==> src/rtl/mux_arbiter_pkg.sv <==
// Shared constants, state encoding and helpers for the round-robin mux arbiter.
package mux_arbiter_pkg;

  localparam int NUM_REQ = 8;
  localparam int SEL_W   = 3;
  localparam int CNT_W   = 4;

  typedef enum logic {
    IDLE = 1'b0,
    BUSY = 1'b1
  } state_t;

  function automatic logic [NUM_REQ-1:0] sel_onehot(input logic [SEL_W-1:0] s);
    logic [NUM_REQ-1:0] v;
    v    = '0;
    v[s] = 1'b1;
    return v;
  endfunction

endpackage

==> src/rtl/muxGL.sv <==
// Gate-level 8:1 mux: each data bit is ANDed with its decoded select, then ORed.
module muxGL (
  input  logic [7:0] in,
  input  logic [2:0] sel,
  output logic       y
);

  logic [2:0] sel_n;
  logic [7:0] term;

  not u_inv0 (sel_n[0], sel[0]);
  not u_inv1 (sel_n[1], sel[1]);
  not u_inv2 (sel_n[2], sel[2]);

  generate
    for (genvar gi = 0; gi < 8; gi++) begin : g_term
      localparam logic [2:0] IDX = 3'(gi);
      and u_and (term[gi], in[gi],
                 IDX[0] ? sel[0] : sel_n[0],
                 IDX[1] ? sel[1] : sel_n[1],
                 IDX[2] ? sel[2] : sel_n[2]);
    end
  endgenerate

  or u_or (y, term[0], term[1], term[2], term[3], term[4], term[5], term[6], term[7]);

endmodule

==> src/rtl/mux_arbiter.sv <==
// Round-robin burst-limited arbiter that steers the owner's data bit through an 8:1 mux.
module mux_arbiter
  import mux_arbiter_pkg::*;
#(
  parameter int BURST_LEN = 4
) (
  input  logic               clk,
  input  logic               rst,
  input  logic [NUM_REQ-1:0] req,
  input  logic [NUM_REQ-1:0] in,
  output logic [NUM_REQ-1:0] gnt,
  output logic [SEL_W-1:0]   sel,
  output logic               busy,
  output logic               y,
  output logic               y_valid
);

  localparam logic [CNT_W-1:0] CNT_LAST = CNT_W'(BURST_LEN - 1);

  state_t             state_reg;
  logic [NUM_REQ-1:0] gnt_reg;
  logic [SEL_W-1:0]   sel_reg;
  logic               busy_reg;
  logic [SEL_W-1:0]   ptr_reg;
  logic [CNT_W-1:0]   cnt_reg;

  logic [SEL_W-1:0]   search_ptr;
  logic [SEL_W:0]     pick;
  logic               release_now;

  // Returns {found, index} of the first set request at or above p, wrapping 7->0.
  function automatic logic [SEL_W:0] rr_pick(input logic [NUM_REQ-1:0] r,
                                             input logic [SEL_W-1:0]   p);
    logic [SEL_W:0]   res;
    logic [SEL_W-1:0] idx;
    res = '0;
    for (int i = NUM_REQ - 1; i >= 0; i--) begin
      idx = p + SEL_W'(i);
      if (r[idx]) res = {1'b1, idx};
    end
    return res;
  endfunction

  // On release the search restarts just past the outgoing owner.
  always_comb begin
    search_ptr  = (state_reg == BUSY) ? sel_reg + SEL_W'(1) : ptr_reg;
    pick        = rr_pick(req, search_ptr);
    release_now = (state_reg == BUSY) && (!req[sel_reg] || cnt_reg == CNT_LAST);
  end

  always_ff @(posedge clk) begin
    if (rst) begin
      state_reg <= IDLE;
      gnt_reg   <= '0;
      sel_reg   <= '0;
      busy_reg  <= 1'b0;
      ptr_reg   <= '0;
      cnt_reg   <= '0;
    end else begin
      case (state_reg)
        IDLE: begin
          if (pick[SEL_W]) begin
            state_reg <= BUSY;
            sel_reg   <= pick[SEL_W-1:0];
            gnt_reg   <= sel_onehot(pick[SEL_W-1:0]);
            busy_reg  <= 1'b1;
            cnt_reg   <= '0;
          end
        end
        BUSY: begin
          if (release_now) begin
            ptr_reg <= search_ptr;
            cnt_reg <= '0;
            if (pick[SEL_W]) begin
              sel_reg <= pick[SEL_W-1:0];
              gnt_reg <= sel_onehot(pick[SEL_W-1:0]);
            end else begin
              state_reg <= IDLE;
              gnt_reg   <= '0;
              busy_reg  <= 1'b0;
            end
          end else begin
            cnt_reg <= cnt_reg + CNT_W'(1);
          end
        end
        default: begin
          state_reg <= IDLE;
          gnt_reg   <= '0;
          busy_reg  <= 1'b0;
        end
      endcase
    end
  end

  assign gnt     = gnt_reg;
  assign sel     = sel_reg;
  assign busy    = busy_reg;
  assign y_valid = busy_reg & req[sel_reg];

  muxGL u_mux (
    .in  (in),
    .sel (sel_reg),
    .y   (y)
  );

endmodule

==> config.mk <==
export PLATFORM = ihp-sg13g2
export DESIGN_NAME = mux_arbiter
export DESIGN_NICKNAME = d
export VERILOG_FILES = /design/src/rtl/mux_arbiter_pkg.sv /design/src/rtl/muxGL.sv /design/src/rtl/mux_arbiter.sv
export SDC_FILE = /design/constraint.sdc
export NUM_CORES = 1
export LEC_CHECK = 0
export BUFFER_PORTS_ARGS = -buffer_cell sg13g2_buf_2
export CAP_MARGIN = 20
export CORE_ASPECT_RATIO = 0.9
export CORE_MARGIN = 20
export CORE_UTILIZATION = 45
export CTS_CLUSTER_SIZE = 8
export DETAILED_ROUTE_END_ITERATION = 16
export GPL_ROUTABILITY_DRIVEN = 1
export GPL_TIMING_DRIVEN = 0
export HOLD_SLACK_MARGIN = 0.05
export SLEW_MARGIN = 20
export SYNTH_ARGS = -nofsm -noshare
export SYNTH_HDL_FRONTEND = slang
export SYNTH_SLANG_ARGS = --single-unit
==> constraint.sdc <==
create_clock -name clk -period 2.85 [get_ports clk]
set_clock_uncertainty 0.2 [all_clocks]
set_input_delay 0.1425 -clock clk [delete_from_list [all_inputs] [get_ports clk]]
set_output_delay 0.1425 -clock clk [all_outputs]
set_load 0.05 [all_outputs]
==> results of run 1 <==
-- area by class of cell --
type / instances / area, um^2 / share of cell area
Inverter: 10 / 56.2 / 0.0116
Multi-Input combinational cell: 252 / 2920 / 0.603
Sequential cell: 20 / 980 / 0.202
Tie cell: 20 / 145 / 0.0300
Timing Repair Buffer: 58 / 506 / 0.104
Clock buffer: 5 / 72.6 / 0.0150
Buffer: 12 / 161 / 0.0333
-- critical path, cell delays in order, from the launching register on --
cell and delay, ns:
dfrbpq_1 0.22, buf_16 0.09, buf_1 0.17, buf_8 0.12, buf_1 0.16, buf_2 0.13
buf_1 0.19, o21ai_1 0.09, buf_2 0.11, mux4_1 0.23, nand2_1 0.10, nor3_1 0.15
a221oi_1 0.10, buf_2 0.12, buf_1 0.07, or4_1 0.19, o21ai_1 0.10
-- worst min-delay path by stage --
stage	startpoint	endpoint	slack, ns	cells past startpoint
detailed placement	gnt[7]$_SDFFE_PP0P_	gnt[7]$_SDFFE_PP0P_	0.08	2
finish	gnt[7]$_SDFFE_PP0P_	gnt[7]$_SDFFE_PP0P_	0.08	2
floorplan	rst	ptr_reg[2]$_SDFFE_PP0P_	0.001	1
global route	gnt[3]$_SDFFE_PP0P_	gnt[3]$_SDFFE_PP0P_	0.1	2
CTS	gnt[7]$_SDFFE_PP0P_	gnt[7]$_SDFFE_PP0P_	0.09	2
global placement	gnt[0]$_SDFFE_PP0P_	gnt[0]$_SDFFE_PP0P_	0.07	2
-- cell usage in the layout (no fill, tap or decap), types with 2 or more instances in the layout --
cell	count
nor2_2	3
a21oi_2	7
a21oi_1	25
nor3_1	14
or4_1	6
nand3b_1	4
nand4_1	5
a22oi_1	5
or2_1	2
o21ai_1	28
nand2b_1	10
nand2_1	27
nand2_2	4
buf_1	20
nor4_1	2
mux4_1	11
nor2_1	15
nor2b_1	11
a221oi_1	10
tiehi	20
mux2_1	9
xor2_1	4
buf_2	45
nand3_1	10
dfrbpq_1	20
or3_1	5
and2_1	14
a21o_1	11
inv_1	9
buf_4	7
and4_1	4
-- per-stage QoR --
step                      hold slack, ns  setup WS, ns   util  cell area, um^2
after floorplan                  0.00122         0.665      -             4220
after global placement            0.0720         0.407  0.518             4490
after detailed placement          0.0751       0.00419  0.532             4620
after CTS                         0.0865        0.0273  0.544             4720
after global routing              0.0964        0.0107  0.558             4840
final                             0.0829         0.176  0.558             4840
-- logic make-up after synthesis --
kind of cell              share of synthesized area
muxes                                         0.147
AOI/OAI and AO/OA                             0.222
xor gates and xnor gates                     0.0178
and+or+nand+nor                               0.318
DFF                                           0.240
buffers and inverters                        0.0533
other                                       0.00178
-- per-layer routing --
metal / vias up / share of wire / global-route usage / wire [um]
Metal5: - / 0 / 0 / 0
Metal4: 0 / 0.040 / 0 / 402
Metal3: 73 / 0.46 / 0.121 / 4560
Metal2: 1139 / 0.50 / 0.180 / 5000
Metal1: 1262 / - / - / -
-- what timing repair did --
item,4_1_cts,5_1_grt
setup buffers,2,8
resized for setup,0,12
gates cloned,0,0
setup endpoints to repair,2,16
pin swaps,1,4
hold endpoints to repair,11,0
hold buffers,1,0
-- where the power goes --
part	switching, uW	internal, uW
clock	59.4	64.4
sequential	42.5	474
combinational	791	597
total	893	1140
==> tab_implementation.tex, run 1 <==
\begin{tabular}{lr}
\hline
Metric & Value \\
\hline
\multicolumn{2}{l}{\textbf{Status}} \\
Outcome & finished, final reports clean \\
\multicolumn{2}{l}{\textbf{Placement}} \\
Half-perimeter wire length after placement & 8.08 mm \\
Cells after DPL & 361 \\
Final weighted congestion of routability-driven global placement & 0.483 \\
\# port buffers & 30 \\
\multicolumn{2}{l}{\textbf{Clock network}} \\
H-Tree Level Count & 2 \\
Longest Clk Path Bufs & 2 \\
Reg clk slew, reported paths & 0.04 ns \\
Clock tree from TritonCTS & built \\
Clock sink total & 20 \\
Clock insertion delay at the later pin of the skew report & 0.19 ns \\
Root Driver & buf\_4 \\
Number of buffers created by CTS & 5 \\
\multicolumn{2}{l}{\textbf{Yosys}} \\
Share of Yosys cell area claimed by the top area cell type & 0.240 \\
Post-synthesis instance total & 295 \\
Leading area contributor after synthesis & dfrbpq\_1 \\
Netlist area before placement & 4080 um\^{}2 \\
Number of different library cells in the post-synthesis netlist & 38 \\
Most frequent cells after synthesis & a21oi\_1 (30), nand2\_1 (28), o21ai\_1 (28) \\
Synth top area cells & dfrbpq\_1 (24\%), mux4\_1 (10\%), a21oi\_1 (6.7\%), o21ai\_1 (6.2\%), nand2\_1 (5.0\%) \\
Average size of a mapped cell & 13.8 um\^{}2 \\
Post-synth top flop & dfrbpq\_1 \\
Flip-flop and latch count after synthesis & 20 \\
Portion of the post-synthesis area used by sequential elements & 0.240 \\
Most common cell in the synthesized netlist & a21oi\_1 \\
Warnings, synthesis & 1 \\
\multicolumn{2}{l}{\textbf{Route}} \\
Number of nets still failing antenna checks after routing & 0 \\
Vias per cell & 6.56 \\
Iteration-0 DRC Markers & 158 \\
Via total after detailed routing & 2474 \\
DRC & 0 \\
Wire length reported by the detailed router & 9.96 mm \\
Routed wire length per instance & 26.4 um \\
Detailed-router iteration count before antenna repair & 4 \\
\multicolumn{2}{l}{\textbf{Worst setup path}} \\
Maximum fanout encountered on the critical timing path & 8 \\
Reg2Reg Setup Slack & 0.18 ns \\
Data required time at the worst endpoint & 2.70 ns \\
CP endpoint & gnt[2]\$\_SDFFE\_PP0P\_ \\
Critical Path Sink Type & register \\
Reg2reg end & gnt[2]\$\_SDFFE\_PP0P\_ \\
CP arrival & 2.53 ns \\
Worst reg2reg path depth & 16 \\
Crit path launch & state\_reg\$\_SDFF\_PP0\_ \\
Critical register-to-register path startpoint & state\_reg\$\_SDFF\_PP0\_ \\
Class of the most critical setup path & register to register \\
Critical Path Start Type & register \\
\multicolumn{2}{l}{\textbf{Die}} \\
Chip Height & 130 um \\
\# rows & 23 \\
Well-tap cell count & 0 \\
X dimension of the die & 140 um \\
Standard cell core area & 8680 um\^{}2 \\
Die outline area & 18300 um\^{}2 \\
Top-Level Pins & 32 \\
Effective utilization at floorplan & 0.471 \\
\multicolumn{2}{l}{\textbf{STA}} \\
Post-layout min period & 2.67 ns \\
Final period util & 0.938 \\
Slew HR & 0.886 \\
Worst slew pin tran & 0.286 ns \\
RSZ-0062 raised after global routing & no \\
Slew Limit Fails & 0 \\
Highest clock rate & 374 MHz \\
Fin. Hold Viols & 0 \\
Final number of setup-violating endpoints & 0 \\
Total negative slack for setup checks & 0 ns \\
Number of max-fanout violations in the final report & 0 \\
\multicolumn{2}{l}{\textbf{Cells and area}} \\
Antenna diodes & 0 \\
Number of flip-flops in the largest register & 8 \\
Total number of nets in the final design & 397 \\
Number of filler instances in the final layout & 527 \\
Fraction of final layout cells with drive strength greater than 1 & 0.194 \\
Post-route non-filler standard cell count & 377 \\
Post-synthesis to final-layout area growth & 18.6\% \\
\multicolumn{2}{l}{\textbf{GRT}} \\
Global-route wire length before repair & 15.6 mm \\
Total Routing Usage GR & 0.0737 \\
Overflow after GRT & 0 \\
Number of global-route vias before repair & 2462 \\
Pin count of the biggest net entering global routing & 9 \\
Antenna violations before repair & 0 \\
\multicolumn{2}{l}{\textbf{Pwr}} \\
Worst vdd rail ir drop & 8.99 mV \\
Leakage dissipation & 0.257 uW \\
Power density of the placed cells & 419 nW/um\^{}2 \\
Pwr Total & 2030 uW \\
\multicolumn{2}{l}{\textbf{Run}} \\
Number of max-capacitance violations reported & 0 \\
\multicolumn{2}{l}{\textbf{Min path}} \\
Worst min-delay path category & register to register \\
\hline
\end{tabular}
Power figures use the tool's default switching activity.
==> run 2, diff against run 1 <==
--- a/config.mk
+++ b/config.mk
@@ -15,6 +15,7 @@
 export GPL_ROUTABILITY_DRIVEN = 1
 export GPL_TIMING_DRIVEN = 0
 export HOLD_SLACK_MARGIN = 0.05
+export MAX_ROUTING_LAYER = Metal4
 export SLEW_MARGIN = 20
 export SYNTH_ARGS = -nofsm -noshare
 export SYNTH_HDL_FRONTEND = slang
==> run 2 against run 1 <==
  * Combinational power about the same
  * Critical path depth did not move
  * Via count down 0.20%
  * Hold slack hardly changed
  * Register-to-register slack about the same
  * Maximum frequency is 0.46% higher
  * First-iteration DRC count increased by 29%
  * Flip-flop and latch count unchanged
  * Die area stayed put
  * Setup slack improved by 0.012 ns
  * Final cell count stayed put
  * Core utilization about the same
  * Critical endpoint unchanged
==> tab_implementation.tex, run 2 (same netlist as run 1, synthesis figures left out) <==
\begin{tabular}{lr}
\hline
Metric & Value \\
\hline
\multicolumn{2}{l}{\textbf{Clock network}} \\
Clock sink total & 20 \\
Longest Clk Path Bufs & 2 \\
H-Tree Level Count & 2 \\
Root Driver & buf\_4 \\
Number of buffers created by CTS & 5 \\
Clock insertion delay at the later pin of the skew report & 0.19 ns \\
Reg clk slew, reported paths & 0.04 ns \\
Clock tree from TritonCTS & built \\
\multicolumn{2}{l}{\textbf{STA}} \\
Hold slack final & 0.0828 ns \\
Total negative slack for setup checks & 0 ns \\
RSZ-0062 raised after global routing & no \\
Final number of setup-violating endpoints & 0 \\
Fin. Hold Viols & 0 \\
Slew Limit Fails & 0 \\
Highest clock rate & 376 MHz \\
Final period util & 0.934 \\
Slew HR & 0.887 \\
Worst slew pin tran & 0.283 ns \\
Number of max-fanout violations in the final report & 0 \\
Post-layout min period & 2.66 ns \\
\multicolumn{2}{l}{\textbf{Worst setup path}} \\
Critical Path Sink Type & register \\
CP arrival & 2.52 ns \\
CP Cell Sequence & buf\_16 > buf\_1 > buf\_8 > buf\_1 > nand2b\_1 > mux2\_1 > a221oi\_1 > buf\_2 > or3\_1 > a221oi\_1 > o21ai\_1 > a221oi\_1 > buf\_2 > buf\_1 > or4\_1 > o21ai\_1 \\
Buf/Inv on CP & 7 \\
Maximum fanout encountered on the critical timing path & 8 \\
Class of the most critical setup path & register to register \\
Delay contributed by the slowest stage of the critical path & 0.25 ns \\
Data required time at the worst endpoint & 2.70 ns \\
Worst path slowest cell & a221oi\_1 \\
Cell class contributing the biggest share of worst-path delay & buffers and inverters \\
Critical Path Start Type & register \\
\multicolumn{2}{l}{\textbf{Cells and area}} \\
Total number of nets in the final design & 397 \\
Number of filler instances in the final layout & 527 \\
Antenna diodes & 0 \\
Highest-count cells in the layout ignoring fill and taps & buf\_2 (45), o21ai\_1 (28), nand2\_1 (27), a21oi\_1 (25) \\
Area of all placed cells without fillers & 4840 um\^{}2 \\
Fraction of final layout cells with drive strength greater than 1 & 0.191 \\
Number of flip-flops in the largest register & 8 \\
Post-synthesis to final-layout area growth & 18.6\% \\
Most common cell after layout, fill and taps aside & buf\_2 \\
Post-route non-filler standard cell count & 377 \\
\multicolumn{2}{l}{\textbf{Die}} \\
Chip Height & 130 um \\
Die outline area & 18300 um\^{}2 \\
Well-tap cell count & 0 \\
Effective utilization at floorplan & 0.471 \\
\# rows & 23 \\
Top-Level Pins & 32 \\
X dimension of the die & 140 um \\
Standard cell core area & 8680 um\^{}2 \\
\multicolumn{2}{l}{\textbf{Pwr}} \\
Part of the total power dissipated in sequential elements & 0.256 \\
Share of power burned in the clock network & 0.061 \\
Internal Power & 1130 uW \\
Worst vdd rail ir drop & 9.11 mV \\
Power density of the placed cells & 418 nW/um\^{}2 \\
Total net switching power & 890 uW \\
Switching share of total power & 0.440 \\
Combinational group share of total power & 0.683 \\
Leakage dissipation & 0.257 uW \\
\multicolumn{2}{l}{\textbf{Route}} \\
Number of nets still failing antenna checks after routing & 0 \\
Routed wire length per instance & 26.3 um \\
Detailed-router iteration count before antenna repair & 4 \\
DRC & 0 \\
Iteration-0 DRC Markers & 204 \\
Vias per cell & 6.55 \\
Wire length reported by the detailed router & 9.93 mm \\
Via total after detailed routing & 2469 \\
\multicolumn{2}{l}{\textbf{Min path}} \\
Worst min-delay path category & register to register \\
\multicolumn{2}{l}{\textbf{Status}} \\
Outcome & finished, final reports clean \\
\multicolumn{2}{l}{\textbf{GRT}} \\
Global-route wire length before repair & 15.6 mm \\
Number of global-route vias before repair & 2484 \\
Antenna violations before repair & 0 \\
Pin count of the biggest net entering global routing & 9 \\
Overflow after GRT & 0 \\
Total Routing Usage GR & 0.102 \\
\multicolumn{2}{l}{\textbf{Placement}} \\
Final weighted congestion of routability-driven global placement & 0.593 \\
Placed cell areas & 4620 um\^{}2 \\
Cells after DPL & 361 \\
Half-perimeter wire length after placement & 8.08 mm \\
\# port buffers & 30 \\
\multicolumn{2}{l}{\textbf{Run}} \\
Number of max-capacitance violations reported & 0 \\
\hline
\end{tabular}
## run 2: cell count changes in the layout (fill, tap and decap cells not counted)
cell / change
a21o_2: -1
a21o_1: +1
## run 2: layout make-up
class,count,area [um^2],area share
Sequential cell,20,980,0.202
Inverter,10,56.2,0.0116
Tie cell,20,145,0.0300
Timing Repair Buffer,58,506,0.105
Multi-Input combinational cell,252,2920,0.603
Buffer,12,161,0.0333
Clock buffer,5,72.6,0.0150
## run 2: worst reg2reg max path: stages (launching register included)
cell and delay, ns:
dfrbpq_1 0.22, buf_16 0.09, buf_1 0.17, buf_8 0.12
buf_1 0.15, nand2b_1 0.11, mux2_1 0.21, a221oi_1 0.25
buf_2 0.15, or3_1 0.08, a221oi_1 0.08, o21ai_1 0.12
a221oi_1 0.10, buf_2 0.12, buf_1 0.07, or4_1 0.19
o21ai_1 0.10
## run 2: power groups by stage
stage / combinational, uW / sequential (uW) / clock [uW]
after floorplan: 923 / 588 / 0
after global placement: 1270 / 520 / 0
after detailed placement: 1300 / 521 / 0
after CTS: 1320 / 517 / 129
after global routing: 1500 / 522 / 140
final: 1380 / 518 / 123
## run 2: worst paths after layout
kind | to | cells after the start | start | slack (ns)
setup reg to reg | gnt[2]$_SDFFE_PP0P_ | 16 | state_reg$_SDFF_PP0_ | 0.19
hold / removal | gnt[7]$_SDFFE_PP0P_ | 2 | gnt[7]$_SDFFE_PP0P_ | 0.08
hold reg to reg | gnt[7]$_SDFFE_PP0P_ | 2 | gnt[7]$_SDFFE_PP0P_ | 0.08
setup / recovery | gnt[2]$_SDFFE_PP0P_ | 16 | state_reg$_SDFF_PP0_ | 0.19
## run 2: repair_timing
item,CTS,global route
pin swaps,1,4
setup buffers,2,8
hold buffers,1,0
hold endpoints to repair,11,0
gates resized for setup,0,11
setup endpoints to repair,2,16
## run 2: stage by stage
step / setup WS (ns) / utilization / total power [uW]
after floorplan: 0.665 / - / 1510
after global placement: 0.407 / 0.518 / 1790
after detailed placement: 0.00419 / 0.532 / 1820
after CTS: 0.0273 / 0.544 / 1970
after global routing: 0.000828 / 0.558 / 2160
final: 0.188 / 0.558 / 2020
## run 2: layer usage
| metal | wire, um | global-route usage |
|---|---|---|
| Metal2 | 4900 | 0.180 |
| Metal4 | 498 | 0 |
| Metal3 | 4530 | 0.121 |
| Metal5 | 0 | - |
==> run 3, diff against run 2 <==
--- a/config.mk
+++ b/config.mk
@@ -19,4 +19,5 @@
 export SLEW_MARGIN = 20
 export SYNTH_ARGS = -nofsm -noshare
 export SYNTH_HDL_FRONTEND = slang
+export SYNTH_HIERARCHICAL = 1
 export SYNTH_SLANG_ARGS = --single-unit
==> run 3 against run 2 <==
  * Sequential power shrank 3%
  * Register-to-register slack worse by 0.02 ns
  * Hold slack better by 0.012 ns
  * Combinational power is 10% lower
  * Non-clock buffer count fell by 5
  * Maximum frequency down 0.70%
  * Setup slack got worse by 0.019 ns
  * Core utilization grew 0.52 points
  * Flip-flop and latch count is the same
  * Power down 7.7%
  * Largest cell class unchanged
==> tab_implementation.tex, run 3 <==
\begin{tabular}{lr}
\hline
Metric & Value \\
\hline
\multicolumn{2}{l}{\textbf{Status}} \\
Outcome & finished, final reports clean \\
\multicolumn{2}{l}{\textbf{Cells and area}} \\
Fraction of final layout cells with drive strength greater than 1 & 0.182 \\
Antenna diodes & 0 \\
Number of filler instances in the final layout & 461 \\
Most common cell after layout, fill and taps aside & buf\_2 \\
Total number of nets in the final design & 356 \\
Number of flip-flops in the largest register & 8 \\
Highest-count cells in the layout ignoring fill and taps & buf\_2 (33), a21oi\_1 (25), nor2\_1 (22), a21o\_1 (22), buf\_1 (21) \\
Post-layout utilization of the core & 0.563 \\
Post-synthesis to final-layout area growth & 17.5\% \\
\multicolumn{2}{l}{\textbf{Die}} \\
X dimension of the die & 138 um \\
Chip Height & 128 um \\
Standard cell core area & 8100 um\^{}2 \\
Well-tap cell count & 0 \\
Top-Level Pins & 32 \\
\# rows & 22 \\
Effective utilization at floorplan & 0.479 \\
Die outline area & 17700 um\^{}2 \\
\multicolumn{2}{l}{\textbf{STA}} \\
Slack of the critical path & 0.170 ns \\
Post-layout min period & 2.68 ns \\
Hold slack final & 0.0950 ns \\
RSZ-0062 raised after global routing & no \\
Final number of setup-violating endpoints & 0 \\
Slew HR & 0.839 \\
Final period util & 0.940 \\
Fin. Hold Viols & 0 \\
Highest clock rate & 373 MHz \\
Total negative slack for setup checks & 0 ns \\
Worst slew pin tran & 0.403 ns \\
Number of max-fanout violations in the final report & 0 \\
Slew Limit Fails & 0 \\
\multicolumn{2}{l}{\textbf{GRT}} \\
Overflow after GRT & 0 \\
Global-route wire length before repair & 14.5 mm \\
Number of global-route vias before repair & 2288 \\
Total Routing Usage GR & 0.101 \\
Antenna violations before repair & 0 \\
Pin count of the biggest net entering global routing & 9 \\
\multicolumn{2}{l}{\textbf{Pwr}} \\
Worst vdd rail ir drop & 2.46 mV \\
Combinational group share of total power & 0.662 \\
Pwr Total & 1870 uW \\
Leakage dissipation & 0.245 uW \\
Switching share of total power & 0.421 \\
Part of the total power dissipated in sequential elements & 0.269 \\
Internal Power & 1080 uW \\
Share of power burned in the clock network & 0.069 \\
Total net switching power & 787 uW \\
Power density of the placed cells & 410 nW/um\^{}2 \\
\multicolumn{2}{l}{\textbf{Yosys}} \\
Most common cell in the synthesized netlist & a21oi\_1 \\
Number of different library cells in the post-synthesis netlist & 36 \\
Most frequent cells after synthesis & a21oi\_1 (26), a21o\_1 (22), nor2\_1 (22) \\
Flip-flop and latch count after synthesis & 20 \\
Post-synthesis instance total & 259 \\
Average size of a mapped cell & 15.0 um\^{}2 \\
Netlist area before placement & 3880 um\^{}2 \\
Post-synth top flop & dfrbpq\_1 \\
Portion of the post-synthesis area used by sequential elements & 0.252 \\
Leading area contributor after synthesis & dfrbpq\_1 \\
Share of Yosys cell area claimed by the top area cell type & 0.252 \\
Synth top area cells & dfrbpq\_1 (25\%), mux4\_1 (14\%), a21o\_1 (7.2\%), a21oi\_1 (6.1\%), o21ai\_1 (4.7\%) \\
Warnings, synthesis & 4 \\
\multicolumn{2}{l}{\textbf{Worst setup path}} \\
CP Cell Sequence & buf\_1 > xnor2\_1 > a21oi\_2 > buf\_4 > buf\_1 > mux4\_1 > or4\_1 > nor4\_2 > nor2\_1 > buf\_4 > buf\_1 > nor3\_1 > a21o\_1 \\
Maximum fanout encountered on the critical timing path & 8 \\
Class of the most critical setup path & register to register \\
Critical Path Start Type & register \\
Critical Path Sink Type & register \\
Data required time at the worst endpoint & 2.72 ns \\
Crit path launch & sel[0]\$\_SDFFE\_PP0P\_ \\
Critical register-to-register path startpoint & sel[0]\$\_SDFFE\_PP0P\_ \\
Cell class contributing the biggest share of worst-path delay & buffers and inverters \\
Buf/Inv on CP & 5 \\
Critical Path Most Common Cell & buf\_1 \\
Delay contributed by the slowest stage of the critical path & 0.27 ns \\
CP arrival & 2.55 ns \\
Worst path slowest cell & or4\_1 \\
\multicolumn{2}{l}{\textbf{Placement}} \\
\# port buffers & 30 \\
Half-perimeter wire length after placement & 7.22 mm \\
Pre-CTS setup slack & -0.0113 ns \\
Final weighted congestion of routability-driven global placement & 0.660 \\
\multicolumn{2}{l}{\textbf{Route}} \\
Vias per cell & 6.55 \\
Detailed-router iteration count before antenna repair & 5 \\
Metal3 routed wirelength & 4.27 mm \\
Via total after detailed routing & 2202 \\
Sum of routed wire segments on Metal2 & 4.44 mm \\
Routed wire length per instance & 26.6 um \\
Number of nets still failing antenna checks after routing & 0 \\
Wire length reported by the detailed router & 8.92 mm \\
Iteration-0 DRC Markers & 186 \\
Routed Metal4 length & 216 um \\
DRC & 0 \\
\multicolumn{2}{l}{\textbf{Clock network}} \\
Number of buffers created by CTS & 5 \\
Clock insertion delay at the later pin of the skew report & 0.19 ns \\
Clock tree from TritonCTS & built \\
Reg clk slew, reported paths & 0.04 ns \\
Longest Clk Path Bufs & 2 \\
Clock sink total & 20 \\
H-Tree Level Count & 2 \\
Root Driver & buf\_4 \\
\multicolumn{2}{l}{\textbf{Min path}} \\
Worst min-delay path category & register to register \\
Critical hold path startpoint & gnt[6]\$\_SDFFE\_PP0P\_ \\
\multicolumn{2}{l}{\textbf{Run}} \\
Number of max-capacitance violations reported & 0 \\
\hline
\end{tabular}
run 3: cell count changes after synthesis, moves of 7 or more:
cell | before | now
nor2b_1 | 11 | 4
o21ai_1 | 28 | 20
buf_2 | 7 | 0
a21o_1 | 12 | 22
and2_1 | 14 | 4
nand2_1 | 28 | 16
run 3: final cells by class:
type                       count  area, um^2  area share
buffer                        12         171      0.0374
clock buffer                   5        72.6      0.0159
inverter                      10        54.4      0.0119
multi-input combinational    216        2680       0.587
sequential                    20         980       0.215
tie                           20         145      0.0318
timing repair buffer          53         461       0.101
run 3: power by group through the flow:
stage / combinational (uW) / clock, uW / sequential, uW
finish: 1240 / 129 / 502
floorplan: 815 / 0 / 596
global placement: 1130 / 0 / 527
CTS: 1190 / 132 / 504
global route: 1330 / 140 / 509
detailed placement: 1180 / 0 / 509
run 3: final timing paths:
| check | to | slack [ns] | depth (start not counted) |
|---|---|---|---|
| max | gnt[1]$_SDFFE_PP0P_ | 0.17 | 13 |
| min | gnt[6]$_SDFFE_PP0P_ | 0.1 | 2 |
| max reg2reg | gnt[1]$_SDFFE_PP0P_ | 0.17 | 13 |
| min reg2reg | gnt[6]$_SDFFE_PP0P_ | 0.1 | 2 |
run 3: cell families (layout without fill, tap and decap cells):
family | Yosys count | after routing | synth area share
muxes | 25 | 25 | 0.190
xor gates and xnor gates | 4 | 4 | 0.0150
AOI/OAI and AO/OA | 83 | 83 | 0.229
buffers and inverters | 22 | 80 | 0.0579
other | 1 | 20 | 0.00187
and+or+nand+nor | 104 | 104 | 0.254
DFF | 20 | 20 | 0.252
run 3: repair_timing:
action                     CTS  global route
hold endpoints to repair     1             0
cloned                       0             0
hold buffers                 1             0
setup buffers                1             8
pin swaps                    2             4
gates resized for setup      1             3
setup endpoints to repair    3            11
run 3: layer usage:
layer / vias up / part of all wire / track usage
Metal5: - / 0 / -
Metal4: 0 / 0.024 / 0.000549
Metal3: 43 / 0.48 / 0.118
Metal2: 1020 / 0.50 / 0.177
Metal1: 1139 / - / -
run 3: metrics by stage:
step,std cells,instance area (um^2)
4_1_cts,328,4490
5_1_grt,336,4560
3_3_place_gp,308,4290
3_5_place_dp,321,4390
2_1_floorplan,278,4020
6_report,336,4560
run 3: worst min-delay path: cells and delay by family, from the launching register on:
| family | cells | cell delay (ns) |
|---|---|---|
| AO/OA/AOI/OAI | 1 | 0.04 |
| AND/OR/NAND/NOR | 1 | 0.04 |
| flip-flops | 1 | 0.18 |
